### src/rtl/mux16_sched_pkg.sv
// Shared types and sizing for the 16-requester round-robin mux scheduler.
package mux16_sched_pkg;

  typedef enum logic {
    IDLE  = 1'b0,
    GRANT = 1'b1
  } state_t;

  localparam int NUM_REQ      = 16;
  localparam int SEL_W        = 4;
  localparam int MAX_HOLD_DEF = 8;

endpackage

### src/rtl/rr_priority_pick.sv
// Rotating priority pick: first set request bit at or after ptr, wrapping modulo 16.
module rr_priority_pick
  import mux16_sched_pkg::*;
(
  input  logic [NUM_REQ-1:0] req,
  input  logic [SEL_W-1:0]   ptr,
  output logic [SEL_W-1:0]   idx,
  output logic               found
);

  logic [NUM_REQ-1:0] rot;
  logic [SEL_W-1:0]   off;

  always_comb begin
    // bit 0 of rot is req[ptr], so the lowest set bit is the winner's offset from ptr
    rot = NUM_REQ'({req, req} >> ptr);
    off = '0;
    for (int i = NUM_REQ - 1; i >= 0; i--) begin
      if (rot[i]) off = SEL_W'(i);
    end
    found = |req;
    idx   = off + ptr;
  end

endmodule

### src/rtl/mux16_rr_scheduler.sv
// Round-robin owner of a shared 16:1 mux select with a bounded hold quantum and early release.
// state | meaning
// IDLE  | no grant; arbitrate among req from ptr on, one dead cycle after every release
// GRANT | sel/gnt drive requester sel; release on done, dropped req[sel] or quantum expiry
module mux16_rr_scheduler
  import mux16_sched_pkg::*;
#(
  parameter int MAX_HOLD = MAX_HOLD_DEF
) (
  input  logic               clk,
  input  logic               rst,
  input  logic [NUM_REQ-1:0] req,
  input  logic               done,
  output logic [SEL_W-1:0]   sel,
  output logic [NUM_REQ-1:0] gnt,
  output logic               valid,
  output logic               busy
);

  localparam logic [SEL_W-1:0] HOLD_LAST = SEL_W'(MAX_HOLD - 1);

  state_t             state_q, state_d;
  logic [SEL_W-1:0]   sel_q, sel_d;
  logic [NUM_REQ-1:0] gnt_q, gnt_d;
  logic [SEL_W-1:0]   ptr_q, ptr_d;
  logic [SEL_W-1:0]   cnt_q, cnt_d;
  logic [SEL_W-1:0]   pick_idx;
  logic               pick_found;
  logic               release_now;

  rr_priority_pick u_pick (
    .req   (req),
    .ptr   (ptr_q),
    .idx   (pick_idx),
    .found (pick_found)
  );

  assign release_now = done || !req[sel_q] || (cnt_q == HOLD_LAST);

  always_comb begin
    state_d = state_q;
    sel_d   = sel_q;
    gnt_d   = gnt_q;
    ptr_d   = ptr_q;
    cnt_d   = cnt_q;
    case (state_q)
      IDLE: begin
        gnt_d = '0;
        if (pick_found) begin
          state_d         = GRANT;
          sel_d           = pick_idx;
          gnt_d[pick_idx] = 1'b1;
          cnt_d           = '0;
        end
      end
      GRANT: begin
        if (release_now) begin
          state_d = IDLE;
          gnt_d   = '0;
          ptr_d   = sel_q + SEL_W'(1);
        end else begin
          cnt_d = cnt_q + SEL_W'(1);
        end
      end
      default: begin
        state_d = IDLE;
        gnt_d   = '0;
      end
    endcase
  end

  always_ff @(posedge clk) begin
    if (rst) begin
      state_q <= IDLE;
      sel_q   <= '0;
      gnt_q   <= '0;
      ptr_q   <= '0;
      cnt_q   <= '0;
    end else begin
      state_q <= state_d;
      sel_q   <= sel_d;
      gnt_q   <= gnt_d;
      ptr_q   <= ptr_d;
      cnt_q   <= cnt_d;
    end
  end

  assign sel   = sel_q;
  assign gnt   = gnt_q;
  assign valid = (state_q == GRANT);
  assign busy  = (state_q == GRANT);

endmodule

### config.mk
export PLATFORM = ihp-sg13g2
export DESIGN_NAME = mux16_rr_scheduler
export DESIGN_NICKNAME = d
export VERILOG_FILES = /design/src/rtl/mux16_sched_pkg.sv /design/src/rtl/rr_priority_pick.sv /design/src/rtl/mux16_rr_scheduler.sv
export SDC_FILE = /design/constraint.sdc
export NUM_CORES = 1
export LEC_CHECK = 0
export BUFFER_PORTS_ARGS = -buffer_cell sg13g2_buf_4
export CAP_MARGIN = 30
export CORE_UTILIZATION = 60
export DETAILED_ROUTE_END_ITERATION = 16
export PLACE_DENSITY = 0.9
export SLEW_MARGIN = 10
export SYNTH_ARGS = -nofsm -noshare
export SYNTH_HDL_FRONTEND = slang
export SYNTH_HIERARCHICAL = 1
export SYNTH_SLANG_ARGS = --single-unit
### constraint.sdc
create_clock -name clk -period 5 [get_ports clk]
set_input_delay 1 -clock clk [delete_from_list [all_inputs] [get_ports clk]]
set_output_delay 1 -clock clk [all_outputs]
set_load 0.02 [all_outputs]
==> flow_summary.toml, run 1 <==
[outcome]
outcome = "complete, no violations"

[clock_network]
post_cts_resized = 0
cts_buffers = 9
holdBufCountCts = 0
clk_latency_ns = 0.22
clockBufferDepth = 2
clk_pin_slew_ns = 0.04
cts_tree = "done"
root_buffer = "buf_4"
htreeDepth = 3
post-cts-setup-buffers = 0
cts.sinks = 29

[timing]
hold-worst-slack_ns = 0.282
fin_crit_sh = 0.653
finalHoldViolCount = 0
grt_setup_unrepaired = "no"
setup_viol = 0
finClkSkew_ns = 0.00417
finalSetupTns_ns = 0
fmax_mhz = 306
slew_headroom = 0.850
slew_violations = 0
worst_pin_slew_ns = 0.375
fin_crit_ns = 3.27
fanout_violations = 0

[die]
num_tap_cells = 0
fp.dieW_um = 129
fp.dieH_um = 129
start_util = 0.628
fp.coreArea_sq_um = 8490
num_rows = 24
die-area_sq_um = 16700
io_pins = 41

[routing]
totalWireLength_mm = 10.3
wl_per_cell_um = 26.2
route.detailed.drc = 0
drt-initial-drc-count = 259
avgViaCountPerCell = 6.82
vias = 2682
firstDrtPassIters = 5
ant_nets = 0

[global_route]
track_usage = 0.0897
grt_max_degree = 9
grt_remaining_overflow = 0
grt_antenna_before_repair = 0
gr-usage-metal3 = 0.129
gr-usage-metal2 = 0.237
use_metal4 = 0.00601
grt_pass1_vias = 2707
grt_pass1_wl_mm = 16.9
top_usage_layer = "Metal2"

[logic_synthesis]
yosysMostFrequentCell = "dfrbpq_1"
synth_common_cells = "29 x dfrbpq_1, 27 x mux4_1, 26 x nand2_1, 26 x nor2_1, 17 x nor3_1"
synthDistinctLibCells = 36
netlist_area_sq_um = 5330
synth_ff_type = "dfrbpq_1"
seq_area_frac_synth = 0.266
ys_seq_elements = 29
avgSynthCellArea_sq_um = 17.2
ys_top_cells_by_area = "dfrbpq_1 27%, mux4_1 19%, buf_8 4.4%"
synth_cells = 311
synth_top_cell_by_area = "dfrbpq_1"
synth_top_area_frac = 0.266
ys_warn_count = 4

[power_and_ir_drop]
powerDensity_nw_per_um2 = 209
leakage_nw = 192
irDropWorstVdd_v = 0.00213
total_power_mw = 1.25

[setup_path]
r2r_end = "gnt[7]"
crit-reg2reg-launch = "ptr_q[3]"
startpoint_type = "flop"
cp-end-kind = "flop"
crit_type = "reg -> reg"
r2r_setup_slack_ns = 1.73
arrival_ns = 3.37
required_ns = 5.10
crit_fanout = 8
ff2ff_path_depth = 15

[placement]
io_buffers = 40
hpwl_mm = 8.29
place_congestion = 0.555

[final_layout]
drive_above_1_share = 0.170
fillerInstances = 414
nets = 411
diodes = 0
syn_to_final_growth_pct = 11.5

[worst_hold_path]
min_from = "cnt_q[3]"
hold_depth = 2
holdCritPathClass = "reg -> reg"
hold_end = "cnt_q[3]"

[job]
drv_cap = 0
[worst max-delay path, cell delays in order, from the launching register on]
cell	delay, ns
dfrbpq_1	0.32
buf_1	0.27
buf_1	0.30
mux4_1	0.37
and2_1	0.11
a221oi_1	0.15
nor2b_1	0.15
o21ai_1	0.07
a221oi_1	0.33
a21o_1	0.20
o21ai_1	0.06
xnor2_1	0.21
nor2b_1	0.17
nor2b_1	0.19
nor2b_1	0.15
a21o_1	0.09
[metrics by stage]
stage,worst slack (ns),cells,utilization,area (sq um)
6_report,1.73,393,0.701,5950
5_1_grt,1.49,393,0.701,5950
4_1_cts,1.79,393,0.701,5950
3_5_place_dp,1.70,381,0.683,5800
3_3_place_gp,1.80,381,0.683,5800
2_1_floorplan,2.08,339,-,5540
[routing by layer]
| metal | part of all wire | routed length, um |
|---|---|---|
| Metal5 | 0.00039 | 4 |
| Metal3 | 0.41 | 4230 |
| Metal4 | 0.056 | 574 |
| Metal2 | 0.53 | 5480 |
[cell families (layout without fill, tap and decap cells)]
| family | after synthesis | in the layout | share of synthesized area |
|---|---|---|---|
| and+or+nand+nor | 137 | 137 | 0.236 |
| AOI/OAI and AO/OA | 58 | 58 | 0.117 |
| muxes | 43 | 43 | 0.248 |
| buffers and inverters | 33 | 87 | 0.103 |
| DFF | 29 | 29 | 0.266 |
| xor gates and xnor gates | 10 | 10 | 0.0272 |
| other | 1 | 29 | 0.00136 |
[final cells by class]
class                           count  area [sq um]  area share
Multi-Input combinational cell    248          3350       0.564
Sequential cell                    29          1420       0.239
Timing Repair Buffer               61           733       0.123
Tie cell                           29           210      0.0354
Clock buffer                        9           131      0.0220
Inverter                           14          83.5      0.0140
Clock inverter                      3          16.3     0.00274
[power breakdown]
| part | total, mW | switching [mW] | internal [mW] |
|---|---|---|---|
| Sequential | 0.406 | 0.0327 | 0.373 |
| Combinational | 0.715 | 0.366 | 0.349 |
| Clock | 0.125 | 0.0575 | 0.0675 |
[how the worst max path moves through the flow]
stage	from	to	slack, ns	cells past startpoint
global route	ptr_q[3]	gnt[7]	1.49	15
detailed placement	req[11]	gnt[7]	1.70	14
CTS	ptr_q[3]	gnt[7]	1.79	15
finish	ptr_q[3]	gnt[7]	1.73	15
floorplan	req[1]	gnt[7]	2.08	13
global placement	req[1]	gnt[7]	1.80	14
[registers in the layout, indices dropped and copies added (netlist names)]
name,flops
busy,1
cnt_q,4
gnt,16
ptr_q,4
sel,4
[layout by cell type, fill, tap and decap left out, drive strengths merged, types with 16 or more instances in the layout]
master,instances
buf,70
mux2,16
nand2,28
a21oi,16
dfrbpq,29
nor2,27
inv,17
mux4,27
nor3,21
tiehi,29
(Power assumes the default switching activity.)
==> inputs of run 2 (changes only) <==
clock period = 3.2 ns   (was 5 ns; I/O delays follow)
==> flow_summary.toml, run 2 (synthesis results as in run 1) <==
[setup_path]
worst_path_most_repeated_cell = "nor2b_1"
crit_start = "ptr_q[1]"
cp-end-kind = "flop"
crit-reg2reg-launch = "ptr_q[1]"
critical-path-slowest-cell = "a221oi_1"
path_cells = "buf_4 > buf_1 > mux4_1 > a221oi_1 > nor2b_1 > o21ai_1 > a221oi_1 > a21o_1 > o21ai_1 > xnor2_1 > nor2b_1 > nor2b_1 > nor2b_1 > a21o_1"
startpoint_type = "flop"
crit_fanout = 8
crit_family = "compound AO/OA/AOI/OAI gates"
arrival_ns = 2.99
crit_type = "reg -> reg"
slowest_delay_ns = 0.33
critical_path_buf_inv_count = 2
required_ns = 3.30

[final_layout]
fillerInstances = 424
syn_to_final_growth_pct = 12.4
drive_above_1_share = 0.177
diodes = 0
fin_cells = 396
layout_common_cells = "50 x buf_4, 29 x dfrbpq_1, 29 x tiehi"
nets = 414
fin_area_sq_um = 6000
final_common_cell = "buf_4"
largest_reg_flops = 16

[routing]
drt-initial-drc-count = 291
avgViaCountPerCell = 7.01
wl_per_cell_um = 26.8
totalWireLength_mm = 10.6
ant_nets = 0
vias = 2774
firstDrtPassIters = 4
route.detailed.drc = 0

[clock_network]
root_buffer = "buf_4"
clk_pin_slew_ns = 0.04
clockBufferDepth = 2
cts.sinks = 29
cts_buffers = 9
post_cts_resized = 0
holdBufCountCts = 0
htreeDepth = 3
post-cts-setup-buffers = 0
clk_latency_ns = 0.21
cts_tree = "done"

[die]
fp.dieH_um = 129
num_rows = 24
fp.dieW_um = 129
fp.coreArea_sq_um = 8490
num_tap_cells = 0
io_pins = 41
die-area_sq_um = 16700
start_util = 0.628

[timing]
fmax_mhz = 346
slew_violations = 0
fanout_violations = 0
worst_pin_slew_ns = 0.375
fin_crit_sh = 0.904
finalSetupTns_ns = 0
finClkSkew_ns = 0.00325
slew_headroom = 0.850
hold-worst-slack_ns = 0.277
finalHoldViolCount = 0
fin_crit_ns = 2.89
grt_setup_unrepaired = "no"
setup_viol = 0

[global_route]
grt_max_degree = 9
track_usage = 0.0906
grt_antenna_before_repair = 0
grt_pass1_vias = 2772
grt_pass1_wl_mm = 17.1
grt_remaining_overflow = 0

[worst_hold_path]
holdCritPathClass = "reg -> reg"
min_from = "cnt_q[3]"

[placement]
hpwl_mm = 8.38
place_congestion = 0.564
numPlacedInstances = 384
io_buffers = 40
place_area_sq_um = 5850

[job]
drv_cap = 0

[outcome]
outcome = "complete, no violations"

[power_and_ir_drop]
irDropWorstVdd_v = 0.00224
leakage_nw = 189
powerDensity_nw_per_um2 = 329
-- run 2: changes by cell type in the layout (fill, tap and decap cells not counted) --
cell / change
buf_2: +1
buf_4: +1
buf_8: +1
-- run 2: worst min-delay path, delay by kind of cell (launching register included) --
kind | cells | cell delay (ns)
and+or+nand+nor | 1 | 0.04
buffers and inverters | 1 | 0.03
DFF | 1 | 0.17
-- run 2: per-stage QoR --
step                      worst slack, ns   util  power, mW
after detailed placement            0.222  0.689       1.76
after global placement              0.357  0.689       1.72
after global routing               0.0929  0.706       2.09
after CTS                           0.376  0.706       1.96
after floorplan                     0.636      -       1.61
final                               0.308  0.706       1.97
-- run 2: worst paths after layout --
check | end | slack [ns] | cells past startpoint
worst max-delay path | gnt[7] | 0.31 | 14
worst min-delay path | cnt_q[3] | 0.28 | 2
worst min register to register | cnt_q[3] | 0.28 | 2
worst max register to register | gnt[7] | 0.31 | 14
-- run 2: per-layer routing --
layer   track usage  share of wire  routed length [um]  vias up
Metal3        0.132           0.42                4410      156
Metal5            0         0.0010                  11        -
Metal4      0.00801          0.069                 727        4
Metal1            -              -                   -     1338
Metal2        0.236           0.51                5460     1276
-- run 2: cell type report --
cell class	count	area, sq um	share of cell area
Multi-Input combinational cell	248	3350	0.559
Tie cell	29	210	0.0351
Timing Repair Buffer	64	780	0.130
Clock inverter	3	16.3	0.00272
Clock buffer	9	131	0.0218
Inverter	14	83.5	0.0139
Sequential cell	29	1420	0.237
-- run 2: power breakdown --
part / total [mW] / internal (mW) / switching, mW
sequential: 0.637 / 0.584 / 0.0536
clock: 0.190 / 0.105 / 0.0845
combinational: 1.15 / 0.554 / 0.591
